`src/rtl/bomb_countdown_ctrl.sv`:
```
`default_nettype none
// ============================================================================
// Module   : bomb_countdown_ctrl
// Brief    : Countdown sequencer for the bomb game. Holds the remaining time
//            in binary seconds, applies strike penalties, counts strikes and
//            decides DEFUSED / EXPLODED. Exposes BCD digits for the display.
// Revision : 1.0 - initial release
// ============================================================================
module bomb_countdown_ctrl #(
  parameter int START_MIN   = 5,
  parameter int START_SEC   = 0,
  parameter int PENALTY_SEC = 10,
  parameter int MAX_STRIKES = 3
) (
  input  logic       clk,
  input  logic       reset,
  input  logic       tick,
  input  logic       arm,
  input  logic       pause,
  input  logic       strike,
  input  logic       defuse,
  output logic       timer_run,
  output logic [3:0] min_tens,
  output logic [3:0] min_ones,
  output logic [3:0] sec_tens,
  output logic [3:0] sec_ones,
  output logic [1:0] strikes,
  output logic       armed,
  output logic       defused,
  output logic       exploded
);

  typedef enum logic [2:0] {
    S_IDLE     = 3'd0,
    S_ARMED    = 3'd1,
    S_PAUSED   = 3'd2,
    S_DEFUSED  = 3'd3,
    S_EXPLODED = 3'd4
  } state_t;

  localparam logic [12:0] C_LOAD        = 13'(START_MIN * 60 + START_SEC);
  localparam logic [12:0] C_PENALTY     = 13'(PENALTY_SEC);
  localparam logic [1:0]  C_MAX_STRIKES = 2'(MAX_STRIKES);

  state_t      r_state;
  state_t      w_state_nxt;
  logic [12:0] r_remain;
  logic [12:0] w_remain_nxt;
  logic [1:0]  r_strikes;
  logic [1:0]  w_strikes_nxt;
  logic [12:0] w_dec;
  logic [1:0]  w_strikes_inc;
  logic [6:0]  w_min;
  logic [5:0]  w_sec;

  // State, remaining time and strike count; reset reloads the start time.
  always_ff @(posedge clk or posedge reset) begin
    if (reset) begin
      r_state   <= S_IDLE;
      r_remain  <= C_LOAD;
      r_strikes <= 2'd0;
    end else begin
      r_state   <= w_state_nxt;
      r_remain  <= w_remain_nxt;
      r_strikes <= w_strikes_nxt;
    end
  end

  // Next state and datapath update; defuse wins, then explosion, then pause.
  always_comb begin
    w_state_nxt   = r_state;
    w_remain_nxt  = r_remain;
    w_strikes_nxt = r_strikes;
    // Ticks only count while running; a paused game still takes penalties.
    w_dec         = (strike ? C_PENALTY : 13'd0)
                  + ((r_state == S_ARMED && tick) ? 13'd1 : 13'd0);
    w_strikes_inc = (strike && r_strikes != 2'd3) ? r_strikes + 2'd1 : r_strikes;
    case (r_state)
      S_IDLE: begin
        if (arm) w_state_nxt = S_ARMED;
      end
      S_ARMED, S_PAUSED: begin
        if (defuse) begin
          w_state_nxt = S_DEFUSED;
        end else begin
          w_strikes_nxt = w_strikes_inc;
          if (w_dec >= r_remain) begin
            // Time ran out: clamp to zero rather than wrap.
            w_remain_nxt = 13'd0;
            w_state_nxt  = S_EXPLODED;
          end else if (w_strikes_inc >= C_MAX_STRIKES) begin
            // Strike limit freezes the clock where it was.
            w_state_nxt  = S_EXPLODED;
          end else begin
            w_remain_nxt = r_remain - w_dec;
            w_state_nxt  = pause ? S_PAUSED : S_ARMED;
          end
        end
      end
      S_DEFUSED, S_EXPLODED: begin
        if (arm) begin
          w_state_nxt   = S_IDLE;
          w_remain_nxt  = C_LOAD;
          w_strikes_nxt = 2'd0;
        end
      end
      default: begin
        w_state_nxt   = S_IDLE;
        w_remain_nxt  = C_LOAD;
        w_strikes_nxt = 2'd0;
      end
    endcase
  end

  // Binary seconds to MM:SS BCD for the display driver.
  assign w_min    = 7'(r_remain / 13'd60);
  assign w_sec    = 6'(r_remain % 13'd60);
  assign min_tens = 4'(w_min / 7'd10);
  assign min_ones = 4'(w_min % 7'd10);
  assign sec_tens = 4'(w_sec / 6'd10);
  assign sec_ones = 4'(w_sec % 6'd10);

  // Flags come straight from the registered state so they cannot glitch.
  assign timer_run = (r_state == S_ARMED);
  assign armed     = (r_state == S_ARMED);
  assign defused   = (r_state == S_DEFUSED);
  assign exploded  = (r_state == S_EXPLODED);
  assign strikes   = r_strikes;

endmodule
`default_nettype wire
```
`config.mk`:
```
export PLATFORM = ihp-sg13g2
export DESIGN_NAME = bomb_countdown_ctrl
export DESIGN_NICKNAME = d
export VERILOG_FILES = /design/src/rtl/bomb_countdown_ctrl.sv
export SDC_FILE = /design/constraint.sdc
export NUM_CORES = 1
export LEC_CHECK = 0
export BUFFER_PORTS_ARGS = -buffer_cell sg13g2_buf_2
export CAP_MARGIN = 20
export CORE_MARGIN = 24
export CORE_UTILIZATION = 64
export DETAILED_ROUTE_END_ITERATION = 12
export GPL_ROUTABILITY_DRIVEN = 0
export GPL_TIMING_DRIVEN = 0
export PLACE_DENSITY = 0.92
export REMOVE_ABC_BUFFERS = 1
export SLEW_MARGIN = 20
export SYNTH_ARGS = -nofsm -noshare
export SYNTH_HDL_FRONTEND = slang
export SYNTH_SLANG_ARGS = --single-unit
```
`constraint.sdc`:
```
create_clock -name clk -period 3.25 [get_ports clk]
set_input_delay 0.325 -clock clk [delete_from_list [all_inputs] [get_ports clk]]
set_output_delay 0.325 -clock clk [all_outputs]
set_load 0.02 [all_outputs]
```
`ihp-sg13g2_excerpts/config.mk`:
```
# Excerpt of ihp-sg13g2/config.mk
# A value set with ?= is a default, which the design's own settings replace.
export DONT_USE_CELLS += \
sg13g2_lgcp_1 \
sg13g2_sighold \
sg13g2_slgcp_1 \
sg13g2_dfrbp_2
export IO_PLACER_V ?= Metal2
export IO_PLACER_H ?= Metal3
export MIN_ROUTING_LAYER    ?= Metal2
export MAX_ROUTING_LAYER    ?= Metal5
```
`ihp-sg13g2_excerpts/tech.lef`:
```
# Excerpt of ihp-sg13g2/lef/sg13g2_tech.lef
LAYER Metal1
  TYPE ROUTING ;
  DIRECTION HORIZONTAL ;
  PITCH 0.42 ;
  WIDTH 0.16 ;
END Metal1
LAYER Metal2
  TYPE ROUTING ;
  DIRECTION VERTICAL ;
  PITCH 0.48 ;
  WIDTH 0.20 ;
END Metal2
LAYER Metal3
  TYPE ROUTING ;
  DIRECTION HORIZONTAL ;
  PITCH 0.42 ;
  WIDTH 0.20 ;
END Metal3
LAYER Metal4
  TYPE ROUTING ;
  DIRECTION VERTICAL ;
  PITCH 0.48 ;
  WIDTH 0.20 ;
END Metal4
LAYER Metal5
  TYPE ROUTING ;
  DIRECTION HORIZONTAL ;
  PITCH 0.42 ;
  WIDTH 0.20 ;
END Metal5
# Excerpt of ihp-sg13g2/lef/sg13g2_stdcell.lef
SITE CoreSite
  CLASS CORE ;
  SIZE 0.48 BY 3.78 ;
END CoreSite
```
`ihp-sg13g2_excerpts/setRC.tcl`:
```
# Excerpt of ihp-sg13g2/setRC.tcl
# Resistance in kohm and capacitance in pF, per um of wire. Final timing uses extracted values instead.
set_layer_rc -layer Metal2 -resistance 2.53519E-03 -capacitance 1.69121E-04
set_layer_rc -layer Metal3 -resistance 1.54329E-03 -capacitance 1.82832E-04
set_layer_rc -layer Metal4 -resistance 6.31424E-04 -capacitance 1.66454E-04
set_layer_rc -layer Metal5 -resistance 6.84051E-04 -capacitance 8.57431E-05
set_wire_rc -signal -resistance 2.07259E-03 -capacitance 1.73072E-04
set_wire_rc -clock -resistance 2.48603E-03 -capacitance 1.44812E-04
```
`ihp-sg13g2_excerpts/cells.lib`:
```
/* Parts of the Liberty data used for synthesis and timing (excerpt, values as in the source). It
   holds, for a selection of cell families, the type with the most total area after synthesis (run
   1). It also covers part of the worst setup path after synthesis (run 1). Delay tables are given
   for some arcs of that path, cut to the rows and columns near its slews and loads. Other cells,
   attributes and tables are omitted. */
/* ihp-sg13g2/lib/sg13g2_stdcell_typ_1p20V_25C.lib */
library (sg13g2_stdcell_typ_1p20V_25C) {
  delay_model : table_lookup;
  capacitive_load_unit (1,pf);
  leakage_power_unit : "1pW";
  time_unit : "1ns";
  voltage_unit : "1V";
  nom_temperature : 25;
  nom_voltage : 1.2;
  operating_conditions (sg13g2_stdcell_typ_1p20V_25C) {
    process : 1;
    temperature : 25;
    voltage : 1.2;
  }
  lu_table_template (TIMING_DELAY_7x7ds1) {
    variable_1 : input_net_transition;
    variable_2 : total_output_net_capacitance;
  }
  cell (sg13g2_a21oi_1) {
    area : 9.072;
    cell_leakage_power : 114.477;
    pin (Y) {
      direction : "output";
      function : "!((A1*A2)+B1)";
    }
    pin (A1) {
      direction : "input";
      capacitance : 0.00301392;
      rise_capacitance : 0.00298592;
      fall_capacitance : 0.00304192;
    }
    pin (A2) {
      direction : "input";
      capacitance : 0.00304949;
      rise_capacitance : 0.00309582;
      fall_capacitance : 0.00300316;
    }
    pin (B1) {
      direction : "input";
      capacitance : 0.00287829;
      rise_capacitance : 0.0029488;
      fall_capacitance : 0.00280779;
    }
  }
  cell (sg13g2_a21oi_2) {
    area : 14.5152;
    pin (Y) {
      direction : "output";
      function : "!((A1*A2)+B1)";
      timing () {
        related_pin : "A2";
        timing_sense : negative_unate;
        timing_type : combinational;
        cell_fall (TIMING_DELAY_7x7ds1) {
          index_1 ("0.0966, 0.174");
          index_2 ("0.001, 0.0468");
          values ( \
            "0.0687005, 0.175312", \
            "0.0866366, 0.20758" \
          );
        }
      }
    }
    pin (A1) {
      direction : "input";
      capacitance : 0.00581304;
      rise_capacitance : 0.00575811;
      fall_capacitance : 0.00586796;
    }
    pin (A2) {
      direction : "input";
      capacitance : 0.00608028;
      rise_capacitance : 0.00617136;
      fall_capacitance : 0.0059892;
    }
    pin (B1) {
      direction : "input";
      capacitance : 0.00564011;
      rise_capacitance : 0.00578165;
      fall_capacitance : 0.00549856;
    }
  }
  cell (sg13g2_buf_2) {
    area : 9.072;
    pin (X) {
      direction : "output";
      function : "A";
      timing () {
        related_pin : "A";
        timing_sense : positive_unate;
        timing_type : combinational;
        cell_fall (TIMING_DELAY_7x7ds1) {
          index_1 ("0.0186, 0.0966");
          index_2 ("0.001, 0.0468");
          values ( \
            "0.0610477, 0.122568", \
            "0.0973287, 0.160149" \
          );
        }
      }
    }
    pin (A) {
      direction : "input";
      capacitance : 0.00261926;
      rise_capacitance : 0.002663;
      fall_capacitance : 0.00257552;
    }
  }
  cell (sg13g2_dfrbpq_1) {
    area : 48.9888;
    cell_leakage_power : 510.516;
    pin (Q) {
      direction : "output";
      function : "IQ";
    }
    pin (CLK) {
      direction : "input";
      capacitance : 0.00276968;
      rise_capacitance : 0.00296935;
      fall_capacitance : 0.00253673;
    }
    pin (D) {
      direction : "input";
      capacitance : 0.00141962;
      rise_capacitance : 0.00140953;
      fall_capacitance : 0.00142972;
    }
    pin (RESET_B) {
      direction : "input";
      capacitance : 0.00508666;
      rise_capacitance : 0.00509659;
      fall_capacitance : 0.00507838;
    }
    ff (IQ,IQN) {
      clear : "RESET_B'";
      clocked_on : "CLK";
      next_state : "D";
    }
  }
  cell (sg13g2_nand2_1) {
    area : 7.2576;
    cell_leakage_power : 81.2456;
    pin (Y) {
      direction : "output";
      function : "!(A*B)";
    }
    pin (A) {
      direction : "input";
      capacitance : 0.00288593;
      rise_capacitance : 0.00292764;
      fall_capacitance : 0.00284422;
    }
    pin (B) {
      direction : "input";
      capacitance : 0.00297812;
      rise_capacitance : 0.00309603;
      fall_capacitance : 0.0028602;
    }
  }
  cell (sg13g2_nand3_1) {
    area : 9.072;
    pin (Y) {
      direction : "output";
      function : "!(A*B*C)";
      timing () {
        related_pin : "C";
        timing_sense : negative_unate;
        timing_type : combinational;
        cell_rise (TIMING_DELAY_7x7ds1) {
          index_1 ("0.0186, 0.0966");
          index_2 ("0.001, 0.0234");
          values ( \
            "0.0313866, 0.0958941", \
            "0.0617536, 0.139592" \
          );
        }
      }
    }
    pin (A) {
      direction : "input";
      capacitance : 0.00287977;
      rise_capacitance : 0.00291574;
      fall_capacitance : 0.0028438;
    }
    pin (B) {
      direction : "input";
      capacitance : 0.00300949;
      rise_capacitance : 0.00311491;
      fall_capacitance : 0.00290407;
    }
    pin (C) {
      direction : "input";
      capacitance : 0.00297917;
      rise_capacitance : 0.00310025;
      fall_capacitance : 0.00285809;
    }
  }
  cell (sg13g2_nor2_1) {
    area : 7.2576;
    cell_leakage_power : 82.9235;
    pin (Y) {
      direction : "output";
      function : "!(A+B)";
      timing () {
        related_pin : "B";
        timing_sense : negative_unate;
        timing_type : combinational;
        cell_fall (TIMING_DELAY_7x7ds1) {
          index_1 ("0.174, 0.3294");
          index_2 ("0.001, 0.0234");
          values ( \
            "0.0545436, 0.154157", \
            "0.0688692, 0.205559" \
          );
        }
      }
    }
    pin (A) {
      direction : "input";
      capacitance : 0.00304068;
      rise_capacitance : 0.00301218;
      fall_capacitance : 0.00306918;
    }
    pin (B) {
      direction : "input";
      capacitance : 0.00291906;
      rise_capacitance : 0.00299277;
      fall_capacitance : 0.00284534;
    }
  }
  cell (sg13g2_o21ai_1) {
    area : 9.072;
    cell_leakage_power : 126.64;
    pin (Y) {
      direction : "output";
      function : "!((A1+A2)*B1)";
      timing () {
        related_pin : "A1";
        timing_sense : negative_unate;
        timing_type : combinational;
        cell_rise (TIMING_DELAY_7x7ds1) {
          index_1 ("0.0186, 0.0966");
          index_2 ("0.001, 0.0234, 0.039, 0.0648");
          values ( \
            "0.0668415, 0.223627, 0.330984, 0.508018", \
            "0.0953483, 0.256032, 0.363672, 0.540956" \
          );
        }
      }
    }
    pin (A1) {
      direction : "input";
      capacitance : 0.00337155;
      rise_capacitance : 0.00346418;
      fall_capacitance : 0.00327892;
    }
    pin (A2) {
      direction : "input";
      capacitance : 0.0033406;
      rise_capacitance : 0.00352754;
      fall_capacitance : 0.00315366;
    }
    pin (B1) {
      direction : "input";
      capacitance : 0.00320963;
      rise_capacitance : 0.00329962;
      fall_capacitance : 0.00311964;
    }
  }
}
```
# Yosys cells after proc, flatten, opt, wreduce, memory -nomap -nowiden
# Cells that the tools add are included.
# totals
reg_bits	18
input_bits	7
elab_cells	50
output_inout_bits	22
# classes
eq_ne	9
muxes	18
n_bitwise	1
reduce_logical	8
n_addsub	3
div_mod_pow	6
order_cmp	2
# op_table
operator	n
13-bit two-way mux	4
13-bit case mux with 3 select lines	1
3-bit two-way mux	5
13-bit by 6-bit divider with 13-bit output, second input constant	1
5-bit by 13-bit greater-or-equal comparator with 1-bit output	1
13-bit by 6-bit remainder unit with 13-bit output, second input constant	1
13-bit by 5-bit subtractor with 13-bit output	1
3-bit case mux with 3 select lines	1
2-bit two-way mux	4
2-bit != test, second input constant	4
7-bit by 4-bit divider with 7-bit output, second input constant	1
7-bit by 4-bit remainder unit with 7-bit output, second input constant	1
6-bit by 4-bit divider with 6-bit output, second input constant	1
3-bit by 2-bit equality test with 1-bit output, second input constant	2
6-bit by 4-bit remainder unit with 6-bit output, second input constant	1
2-bit case mux with 3 select lines	1
4-bit by 1-bit adder with 5-bit output	1
4-bit two-way mux	1
4-bit AND reduction	1
2-bit OR reduction	2
3-bit by 1-bit equality test with 1-bit output, second input constant	1
3-bit equality test, second input constant	1
3-bit logical NOT	1
3-bit != test, second input constant	1
7 further kinds	8

# Longest topological paths before layout
# Gate-level depths: netlist (run 1).
# logic_depth
depth_word	9
ltp_mapped	21
ltp_nobuf	15

# Least setup slack after synthesis (run 1)
# OpenSTA, ideal clock, no wires.
# synth_timing
path_type	register -> output
start	register r_remain[9]
end	output port sec_tens[2]
path_stages_with_launch	20
setup_slack_ns	0.064
arrival_ns	2.861
t_required_ns	2.925
n_path_buf	5
cell_sequence	dfrbpq_1 -> buf_4 -> and2_1 -> a21oi_1 -> a221oi_1 -> a221oi_1 -> buf_2 -> nand3_1 -> buf_4 -> mux2_1 -> buf_4 -> a221oi_1 -> nor2_1 -> buf_4 -> nor3_2 -> a21oi_2 -> o21ai_1 -> and2_1 -> mux2_1 -> a221oi_1
# synth_via
elab_chain_len	2
# synth_lines
item	line_no	source
from (decl)	47	logic [12:0] r_remain;
from (signal assigned)	64	r_remain <= w_remain_nxt;
13-bit by 6-bit remainder unit with 13-bit output	117	assign w_sec = 6'(r_remain % 13'd60);
6-bit by 4-bit divider with 6-bit output	120	assign sec_tens = 4'(w_sec / 6'd10);
to (decl)	25	output logic [3:0] sec_tens,
# Every way passes these cells.

# Worst setup path after layout (run 1)
# layout_timing
start	register r_remain[12]
end	output port sec_tens[2]
# Same word-level chain as after synthesis.

# Use of the excerpt's cells after synthesis (run 1)
# synth_cells_by_type
lib_cell	n	total_area_um2
dfrbpq_1	18	881.8
o21ai_1	68	616.9
nand2_1	69	500.8
a21oi_1	52	471.7
nor2_1	52	377.4
nand3_1	22	199.6
buf_2	13	117.9
a21oi_2	2	29.0
other types (27)	276	2940.4
total	572	6135.6

# Slew, load and delay along the worst setup path after synthesis (run 1)
# OpenSTA, ideal clock, no wires.
# synth_path_start
path_type	register -> output
launch_clk_at_ns	0.0000
# synth_path_arcs
lib_cell	pins	edge_in_out	input_transition_ns	fanout	output_load_pF	cell_delay_ns
dfrbpq_1	CLK -> Q	rise -> rise	0.0000	1	0.0039	0.1557
buf_4	A -> X	rise -> rise	0.0281	9	0.0242	0.0950
and2_1	B -> X	rise -> rise	0.0415	2	0.0066	0.0973
a21oi_1	A2 -> Y	rise -> fall	0.0414	1	0.0030	0.0606
a221oi_1	A2 -> Y	fall -> rise	0.0575	5	0.0129	0.2397
a221oi_1	A2 -> Y	rise -> fall	0.2277	1	0.0026	0.1329
buf_2	A -> X	fall -> fall	0.0891	10	0.0298	0.1333
nand3_1	C -> Y	fall -> rise	0.0587	1	0.0039	0.0561
buf_4	A -> X	rise -> rise	0.0432	9	0.0310	0.1086
mux2_1	S -> X	rise -> fall	0.0484	1	0.0036	0.1588
buf_4	A -> X	fall -> fall	0.0399	6	0.0175	0.0842
a221oi_1	A1 -> Y	fall -> rise	0.0291	5	0.0135	0.2231
nor2_1	B -> Y	rise -> fall	0.2366	1	0.0036	0.0733
buf_4	A -> X	fall -> fall	0.0547	10	0.0378	0.1055
nor3_2	B -> Y	fall -> rise	0.0441	4	0.0152	0.1365
a21oi_2	A2 -> Y	rise -> fall	0.1429	3	0.0093	0.1003
o21ai_1	A1 -> Y	fall -> rise	0.0600	4	0.0282	0.2741
and2_1	B -> X	rise -> rise	0.3080	2	0.0081	0.1722
mux2_1	S -> X	rise -> fall	0.0526	1	0.0030	0.1589
a221oi_1	A2 -> Y	fall -> rise	0.0356	1	0.0200	0.2948
# synth_capture
arrival_ns	2.8609
t_required_ns	2.9250
setup_slack_ns	0.0641

==> impl_metrics.json, run 1 <==
{
  "crit_slowest_cell": "dfrbpq_2",
  "syn2layout_area_growth_pct": 30.3,
  "totalWireLength_um": 24300,
  "vias_per_cell": 8.39,
  "critical_path.max_fanout": 8,
  "syn_avg_cell_area_sq_um": 10.7,
  "ys_ff_latch": 18,
  "grt_pass1_vias": 4867,
  "cp.arrival_ns": 3.53,
  "cp-end-kind": "output port",
  "crit_start": "r_remain[12]",
  "start_util_pct": 66.3,
  "synthFlopType": "dfrbpq_1",
  "status": "complete, but fails checks",
  "hold_viol_final": 0,
  "crit_chain": "buf_8 -> and2_2 -> o21ai_1 -> a221oi_1 -> buf_2 -> a221oi_1 -> buf_2 -> nand3_1 -> buf_4 -> mux2_2 -> a221oi_1 -> buf_2 -> buf_1 -> nor2_2 -> buf_8 -> nor3_2 -> a21oi_2 -> o21ai_1 -> and2_2 -> mux2_1 -> a221oi_1 -> buf_2",
  "p_per_area_nw_per_um2": 493,
  "synth_comb_area_leader": "simple AND/OR/NAND/NOR gates",
  "drv_fanout": 0,
  "crit_type": "register to output port",
  "synth_mux_area_share_pct": 3.28,
  "whs_ns": 0.292,
  "worstSetupEndpoint": "sec_tens[2]",
  "slowest_delay_ns": 0.21,
  "io_pins": 29,
  "worstPathRequired_ns": 2.92,
  "drt-pass1-iter-count": 5,
  "synth_xor_area_share_pct": 3.55,
  "crit_buf_inv": 8,
  "wire_per_inst_um": 33.5,
  "root_buffer": "buf_4",
  "metal3WireLength_um": 9160,
  "die-area_sq_um": 21300,
  "route.metal4.wl_um": 6200,
  "start_kind": "register",
  "worst_path_dominant_cell_family": "compound AO/OA/AOI/OAI gates",
  "n_antenna_cell": 0,
  "clock_latency_ns": 0.19,
  "synth_area_sq_um": 6140,
  "vias": 6072,
  "cap_violations": 0,
  "cts_hold_buf": 0,
  "ir_drop_mv": 14.5,
  "worstHoldPathType": "primary input to register",
  "grt_pass1_wl_um": 31200,
  "layout_common_cells": "123 x buf_1, 68 x o21ai_1, 66 x nand2_1",
  "finClkSkew_ns": 0.00234,
  "rr_startpoint": "r_state[0]",
  "dp_cells": 588,
  "path_depth": 22,
  "taps": 0,
  "clock_path_buffers": 2,
  "layout.cells.most_common": "buf_1",
  "htree_num_levels": 2,
  "die-height_um": 146,
  "rrSetupSlack_ns": 0.11,
  "worstMarginPinSlew_ns": 0.417,
  "dr.first_iter.drc_count": 1305,
  "fin_ws_ns": -0.608,
  "clk_pin_slew_ns": 0.04,
  "grt_max_degree": 9,
  "numCtsBuffers": 5,
  "nNetsFinal": 731,
  "power_leakage_nw": 162,
  "drcViolationCount": 0,
  "yosysWarningCount": 1,
  "drive_gt1_share_pct": 19.8,
  "violations": "setup timing",
  "rows": 25,
  "cts_tree": "done",
  "synth.distinct_cells": 35,
  "setup_viol": 11,
  "synthCells": 572,
  "postRouteAntennaNets": 0,
  "wl_metal2_um": 8560,
  "core_area_sq_um": 9250,
  "synth_area_leader_cell": "dfrbpq_1",
  "die_width_um": 146,
  "synth_compound_area_share_pct": 31.0,
  "hpwl_um": 11200,
  "reg2regPathDepth": 16,
  "synth_top_area_share_pct": 14.4,
  "slew_headroom_pct": 83.4,
  "overflow": 0,
  "post-route-min-period_ns": 3.86,
  "seq_area_frac_synth_pct": 14.4,
  "r2r-end": "r_remain[8]",
  "synthSimpleGateAreaFrac_pct": 37.4,
  "antenna_found_initial": 0,
  "fmax_mhz": 259,
  "rsz0062_at_grt": "yes",
  "netlist_top_cells_area": "dfrbpq_1 14%, o21ai_1 10%, nand2_1 8.2%",
  "io_buffers": 27,
  "instances_no_fill": 724,
  "grt_usage_pct": 12.2,
  "min_period_over_period_pct": 119,
  "cts_sinks": 18,
  "slew_violations": 0
}
-- state kept, by name, indices dropped and copies added, names as in the netlist --
name and flops:
r_remain 13, strikes 2, r_state 3
-- layout make-up --
type,instances,area [sq um]
clock buffer,5,72.6
clock inverter,2,10.9
fill,289,1260
inverter,22,122
multi-input combinational,471,4800
sequential,18,893
tie,1,7.26
timing repair buffer,205,2090
-- metal layers --
| metal | up-vias | track usage [%] | share of wire, % |
|---|---|---|---|
| Metal2 | 2645 | 30.4 | 35 |
| Metal3 | 1000 | 16.9 | 38 |
| Metal5 | - | 0 | 1.3 |
| Metal4 | 92 | 3.64 | 26 |
| Metal1 | 2335 | - | - |
-- cell families (layout without fill, tap and decap cells) --
family / count (synthesis) / count (layout)
AOI/OAI and AO/OA: 183 / 183
xor gates and xnor gates: 15 / 15
buffers and inverters: 82 / 234
DFF: 18 / 18
muxes: 11 / 11
other: 1 / 1
and+or+nand+nor: 262 / 262
-- power breakdown --
group	internal, mW	switching (mW)
registers	0.409	0.0610
clock network	0.0585	0.0576
logic	1.34	2.02
-- what timing repair did --
| item | in CTS | in global routing |
|---|---|---|
| pin swaps | 45 | 48 |
| resized for setup | 77 | 58 |
| setup endpoints to repair | 12 | 11 |
| hold endpoints to repair | 0 | 0 |
| setup buffers | 90 | 49 |
-- per-stage QoR --
| step | utilization (%) | TNS, ns | power (mW) | cell area, sq um | setup slack, ns |
|---|---|---|---|---|---|
| after floorplan | - | -2.30 | 2.03 | 5620 | -0.468 |
| after global placement | 63.4 | -9.51 | 2.51 | 5870 | -1.06 |
| after detailed placement | 67.3 | -5.00 | 2.69 | 6230 | -0.676 |
| after CTS | 79.1 | -0.746 | 3.15 | 7320 | -0.178 |
| after global routing | 86.4 | -6.72 | 4.09 | 8000 | -0.755 |
| final | 86.4 | -5.17 | 3.94 | 8000 | -0.608 |
-- cell usage after synthesis, types with 2 or more instances --
cell      count
a21o_1       17
a21oi_1      52
a21oi_2       2
a221oi_1     25
a22oi_1      19
and2_1       18
and3_1        9
and4_1        2
buf_1        41
buf_2        13
buf_4         5
dfrbpq_1     18
inv_1        22
mux2_1       10
nand2_1      69
nand2b_1      9
nand3_1      22
nand3b_1      6
nand4_1       9
nor2_1       52
nor2_2        3
nor2b_1      14
nor3_1       22
nor4_1       10
o21ai_1      68
or2_1        10
or3_1         3
or4_1         2
xnor2_1      13
xor2_1        2
-- how the worst min path moves through the flow --
stage | startpoint | to | slack [ns] | depth (start not counted)
floorplan | r_state[2] | r_state[1] | 0.29 | 1
global placement | strikes[0] | strikes[0] | 0.30 | 2
detailed placement | strikes[1] | strikes[1] | 0.31 | 2
CTS | arm | r_state[2] | 0.29 | 2
global route | arm | r_state[2] | 0.30 | 2
finish | arm | r_state[2] | 0.29 | 2
-- worst register-to-register path: stages, from the launching register on --
cell      delay, ns
dfrbpq_1       0.25
inv_1          0.07
nor3_1         0.16
and2_1         0.18
nor2b_1        0.24
a21oi_1        0.12
o21ai_1        0.10
a22oi_1        0.15
nor3_1         0.34
nand2_1        0.25
a21o_1         0.24
inv_1          0.13
nor2_1         0.14
a21oi_1        0.22
buf_1          0.23
nand2_1        0.11
a22oi_1        0.11
Note: power is estimated with default switching activity, not from simulation.
==> inputs of run 2 (changes only) <==
==> constraint.sdc (replaced) <==
create_clock -name clk -period 3.25 [get_ports clk]
set_input_delay 0.325 -clock clk [delete_from_list [all_inputs] [get_ports clk]]
set_output_delay 0.325 -clock clk [all_outputs]
set_load 0.1 [all_outputs]
==> run 2 against run 1 <==
The run still ends with setup timing unresolved. Final cell count fell by 1.7%. Setup slack got worse by 0.20 ns. Fmax down 5.0%. Worst hold slack better by 0.00085 ns. Clock skew rose by 0.0067 ns. Register-to-register slack better by 0.14 ns. Largest cell class unchanged. Critical path type unchanged. Via count decreased by 3.3%. Design area fell by 0.25%. Critical path depth up 4. Sequential cell count stayed put. Global-route usage up 0.36 points.
==> impl_metrics.json, run 2 (synthesized netlist as in run 1, its figures left out) <==
{
  "vias_per_cell": 8.25,
  "top_register": "r_remain",
  "hpwl_um": 11200,
  "tns_ns": -6.70,
  "totalWireLength_um": 22800,
  "status": "complete, but fails checks",
  "whs_ns": 0.293,
  "drcViolationCount": 0,
  "grt_use_metal4_pct": 3.38,
  "grt_max_degree": 9,
  "rsz0062_at_grt": "yes",
  "slew_violations": 0,
  "io_buffers": 27,
  "wire_per_inst_um": 32.1,
  "overflow": 0,
  "crit_slowest_cell": "o21ai_1",
  "globalRoutemetal2Util_pct": 32.4,
  "grt_usage_pct": 12.6,
  "die_width_um": 146,
  "layout.cells.most_common": "buf_1",
  "htree_num_levels": 2,
  "die-height_um": 146,
  "grtUsagemetal3_pct": 16.8,
  "root_buffer": "buf_4",
  "fin_ws_ns": -0.811,
  "worstPathRequired_ns": 2.92,
  "violations": "setup timing",
  "drt-pass1-iter-count": 6,
  "cts_tree": "done",
  "clk_pin_slew_ns": 0.04,
  "taps": 0,
  "largest_reg_flops": 13,
  "grt_pass1_wl_um": 32000,
  "setup_viol": 12,
  "nNetsFinal": 719,
  "dr.first_iter.drc_count": 1020,
  "start_kind": "register",
  "core_area_sq_um": 9250,
  "vias": 5872,
  "io_pins": 29,
  "grt.busiest_layer": "Metal2",
  "crit_buf_inv": 11,
  "n_antenna_cell": 0,
  "post-route-min-period_ns": 4.06,
  "antenna_found_initial": 0,
  "slew_headroom_pct": 83.2,
  "cts_sinks": 18,
  "drive_gt1_share_pct": 19.1,
  "drv_fanout": 0,
  "postRouteAntennaNets": 0,
  "rows": 25,
  "start_util_pct": 66.3,
  "critical_path.max_fanout": 5,
  "crit_top_cell": "o21ai_1",
  "crit_type": "register to output port",
  "cts_hold_buf": 0,
  "finClkSkew_ns": 0.00909,
  "worst_path_dominant_cell_family": "compound AO/OA/AOI/OAI gates",
  "cap_violations": 0,
  "cp.arrival_ns": 3.74,
  "min_period_over_period_pct": 125,
  "grt_pass1_vias": 4851,
  "worstHoldPathType": "primary input to register",
  "cp-end-kind": "output port",
  "syn2layout_area_growth_pct": 30.0,
  "die-area_sq_um": 21300,
  "numCtsBuffers": 5,
  "layout_common_cells": "117 x buf_1, 68 x o21ai_1, 62 x nand2_1",
  "hold_viol_final": 0,
  "slowest_delay_ns": 0.33,
  "clock_latency_ns": 0.20,
  "clock_path_buffers": 2,
  "fmax_mhz": 246,
  "worstMarginPinSlew_ns": 0.422
}
## run 2: cell count changes in the layout (fill, tap and decap cells not counted), sizes merged
| cell | change |
|---|---|
| buf | -12 |
## run 2: stage by stage
step                      area [sq um]  setup slack, ns  util, %  cells
after floorplan                   5620            -1.82        -    512
after global placement            5870            -1.18     63.4    539
after detailed placement          6230           -0.792     67.3    588
after CTS                         7610           -0.188     82.3    690
after global routing              7980           -0.881     86.2    712
final                             7980           -0.811     86.2    712
## run 2: worst paths after layout
kind                                    end  slack [ns]   startpoint  cells past startpoint
worst max-delay path            sec_ones[3]       -0.81  r_remain[9]                     26
worst min-delay path             r_state[2]        0.29          arm                      2
worst max register to register  r_remain[8]        0.25   r_state[0]                     16
worst min register to register   strikes[0]        0.33   strikes[0]                      2
max in group asynchronous       r_remain[1]        2.51        reset                      3
min in group asynchronous       r_remain[5]        0.41        reset                      2
## run 2: cell type report
class,count,area [sq um]
clock inverter,2,10.9
multi-input combinational,471,4790
fill,314,1280
inverter,22,122
sequential,18,893
tie,1,7.26
clock buffer,5,72.6
timing repair buffer,193,2080
## run 2: per-layer routing
layer / routed length [um] / up-vias
Metal1: - / 2325
Metal2: 8510 / 2559
Metal3: 8640 / 919
Metal4: 5470 / 69
Metal5: 229 / -
## run 2: what timing repair did
| action | 4_1_cts | 5_1_grt |
|---|---|---|
| endpoints found under the setup margin | 12 | 12 |
| endpoints found under the hold margin | 0 | 0 |
| setup buffers | 102 | 24 |
| pin swaps | 54 | 30 |
| gates cloned | 0 | 0 |
| resized for setup | 107 | 36 |
Power of run 2 is left out: the tool's default activity adds up to more than one toggle a clock period on the data nets, which glitch-free logic cannot reach.
==> inputs of run 3 (changes only) <==
--- a/config.mk
+++ b/config.mk
@@ -12,6 +12,7 @@
 export DETAILED_ROUTE_END_ITERATION = 12
 export GPL_ROUTABILITY_DRIVEN = 0
 export GPL_TIMING_DRIVEN = 0
+export MAX_ROUTING_LAYER = Metal4
 export PLACE_DENSITY = 0.92
 export REMOVE_ABC_BUFFERS = 1
 export SLEW_MARGIN = 20
==> constraint.sdc (replaced) <==
create_clock -name clk -period 4 [get_ports clk]
set_input_delay 0.4 -clock clk [delete_from_list [all_inputs] [get_ports clk]]
set_output_delay 0.4 -clock clk [all_outputs]
set_load 0.1 [all_outputs]
==> run 3 against run 2 <==
The run still ends with setup timing unresolved. Setup slack better by 0.68 ns. Register-to-register slack better by 0.83 ns. Sequential cell count stayed put. Wire length is 22% lower. First-iteration DRC count is 15% lower. Worst hold slack better by 0.038 ns.
==> impl_metrics.json, run 3 (synthesized netlist as in run 1, its figures left out) <==
{
  "status": "complete, but fails checks",
  "violations": "setup timing",
  "grt_pass1_vias": 4176,
  "drv_fanout": 0,
  "fin_ws_ns": -0.136,
  "clock_path_buffers": 2,
  "nNetsFinal": 659,
  "clock_latency_ns": 0.19,
  "critical_path.max_fanout": 8,
  "worstMarginPinSlew_ns": 0.494,
  "vias_per_cell": 7.73,
  "rrSetupSlack_ns": 1.08,
  "layout.cells.most_common": "buf_1",
  "finClkSkew_ns": 0.00424,
  "vias": 5037,
  "dr.first_iter.drc_count": 862,
  "clk_pin_slew_ns": 0.04,
  "drcViolationCount": 0,
  "grt_max_degree": 9,
  "crit_type": "register to output port",
  "start_util_pct": 66.3,
  "die-height_um": 146,
  "largest_reg_flops": 13,
  "cap_violations": 0,
  "overflow": 0,
  "dp_cells": 588,
  "cp-end-kind": "output port",
  "drt-pass1-iter-count": 5,
  "post-route-min-period_ns": 4.14,
  "root_buffer": "buf_4",
  "worstHoldPathType": "register to register",
  "cts_tree": "done",
  "grt_pass1_wl_um": 24800,
  "die-area_sq_um": 21300,
  "instances_no_fill": 652,
  "hpwl_um": 11200,
  "worstPathRequired_ns": 3.60,
  "antenna_found_initial": 0,
  "start_kind": "register",
  "io_pins": 29,
  "io_buffers": 27,
  "grt_usage_pct": 13.1,
  "numCtsBuffers": 5,
  "setup_viol": 6,
  "syn2layout_area_growth_pct": 15.0,
  "htree_num_levels": 2,
  "core_area_sq_um": 9250,
  "drive_gt1_share_pct": 14.1,
  "cts_sinks": 18,
  "slew_headroom_pct": 80.3,
  "die_width_um": 146,
  "fmax_mhz": 242,
  "postRouteAntennaNets": 0,
  "rows": 25,
  "rsz0062_at_grt": "yes",
  "cts_hold_buf": 0,
  "min_period_over_period_pct": 103,
  "slew_violations": 0,
  "top_register": "r_remain",
  "totalWireLength_um": 17700,
  "fin_util_pct": 76.2,
  "whs_ns": 0.331,
  "n_antenna_cell": 0,
  "wire_per_inst_um": 27.2,
  "cp.arrival_ns": 3.74,
  "hold_viol_final": 0,
  "layout_common_cells": "78 x buf_1, 68 x o21ai_1, 67 x nand2_1",
  "taps": 0
}
==> run 3: timing repair <==
action / in CTS / in global routing
endpoints found under the setup margin: 6 / 10
setup buffers: 26 / 34
pin swaps: 13 / 23
gates resized for setup: 19 / 53
==> run 3: final cells by class <==
class	instances	area [sq um]
Sequential cell	18	893
Tie cell	1	7.26
Fill cell	411	2200
Timing Repair Buffer	133	1250
Clock inverter	2	10.9
Multi-Input combinational cell	471	4700
Inverter	22	122
Clock buffer	5	72.6
==> run 3: final timing paths <==
path                                     to  depth (start not counted)         from
worst max register to register  r_remain[1]                         16   r_state[0]
min in group asynchronous       r_remain[8]                          2        reset
worst min-delay path             strikes[0]                          2   strikes[0]
worst min register to register   strikes[0]                          2   strikes[0]
max in group asynchronous       r_remain[3]                          3        reset
worst max-delay path            sec_tens[1]                         24  r_remain[9]
==> run 3: worst max-delay path: stages, from the launching register on <==
cell      delay, ns
dfrbpq_2       0.20
buf_2          0.10
buf_4          0.12
nor2b_2        0.12
a221oi_1       0.12
buf_1          0.10
a221oi_1       0.30
buf_1          0.14
buf_2          0.11
nand4_1        0.18
o21ai_1        0.22
buf_1          0.12
o21ai_1        0.06
buf_2          0.11
a22oi_1        0.21
buf_1          0.16
nor3_2         0.07
buf_1          0.11
a221oi_1       0.24
a21oi_2        0.11
and2_1         0.14
nor4_1         0.15
a221oi_1       0.07
a21oi_1        0.11
buf_4          0.19
==> run 3: layer usage <==
layer / vias to the layer above / global-route usage (%) / routed length (um)
Metal1: 2194 / - / -
Metal2: 2223 / 24.7 / 7440
Metal3: 620 / 13.7 / 7060
Metal4: 0 / 0.920 / 3230
Metal5: - / - / 0
==> run 3: through the flow <==
step                      cell area (sq um)  setup WS, ns  TNS (ns)
after floorplan                        5620         -1.14     -6.15
after global placement                 5870        -0.506     -3.30
after detailed placement               6230        -0.117    -0.473
after CTS                              6570       0.00629         0
after global routing                   7050        -0.326     -1.59
final                                  7050        -0.136    -0.573
Power of run 3 is left out for the same reason.
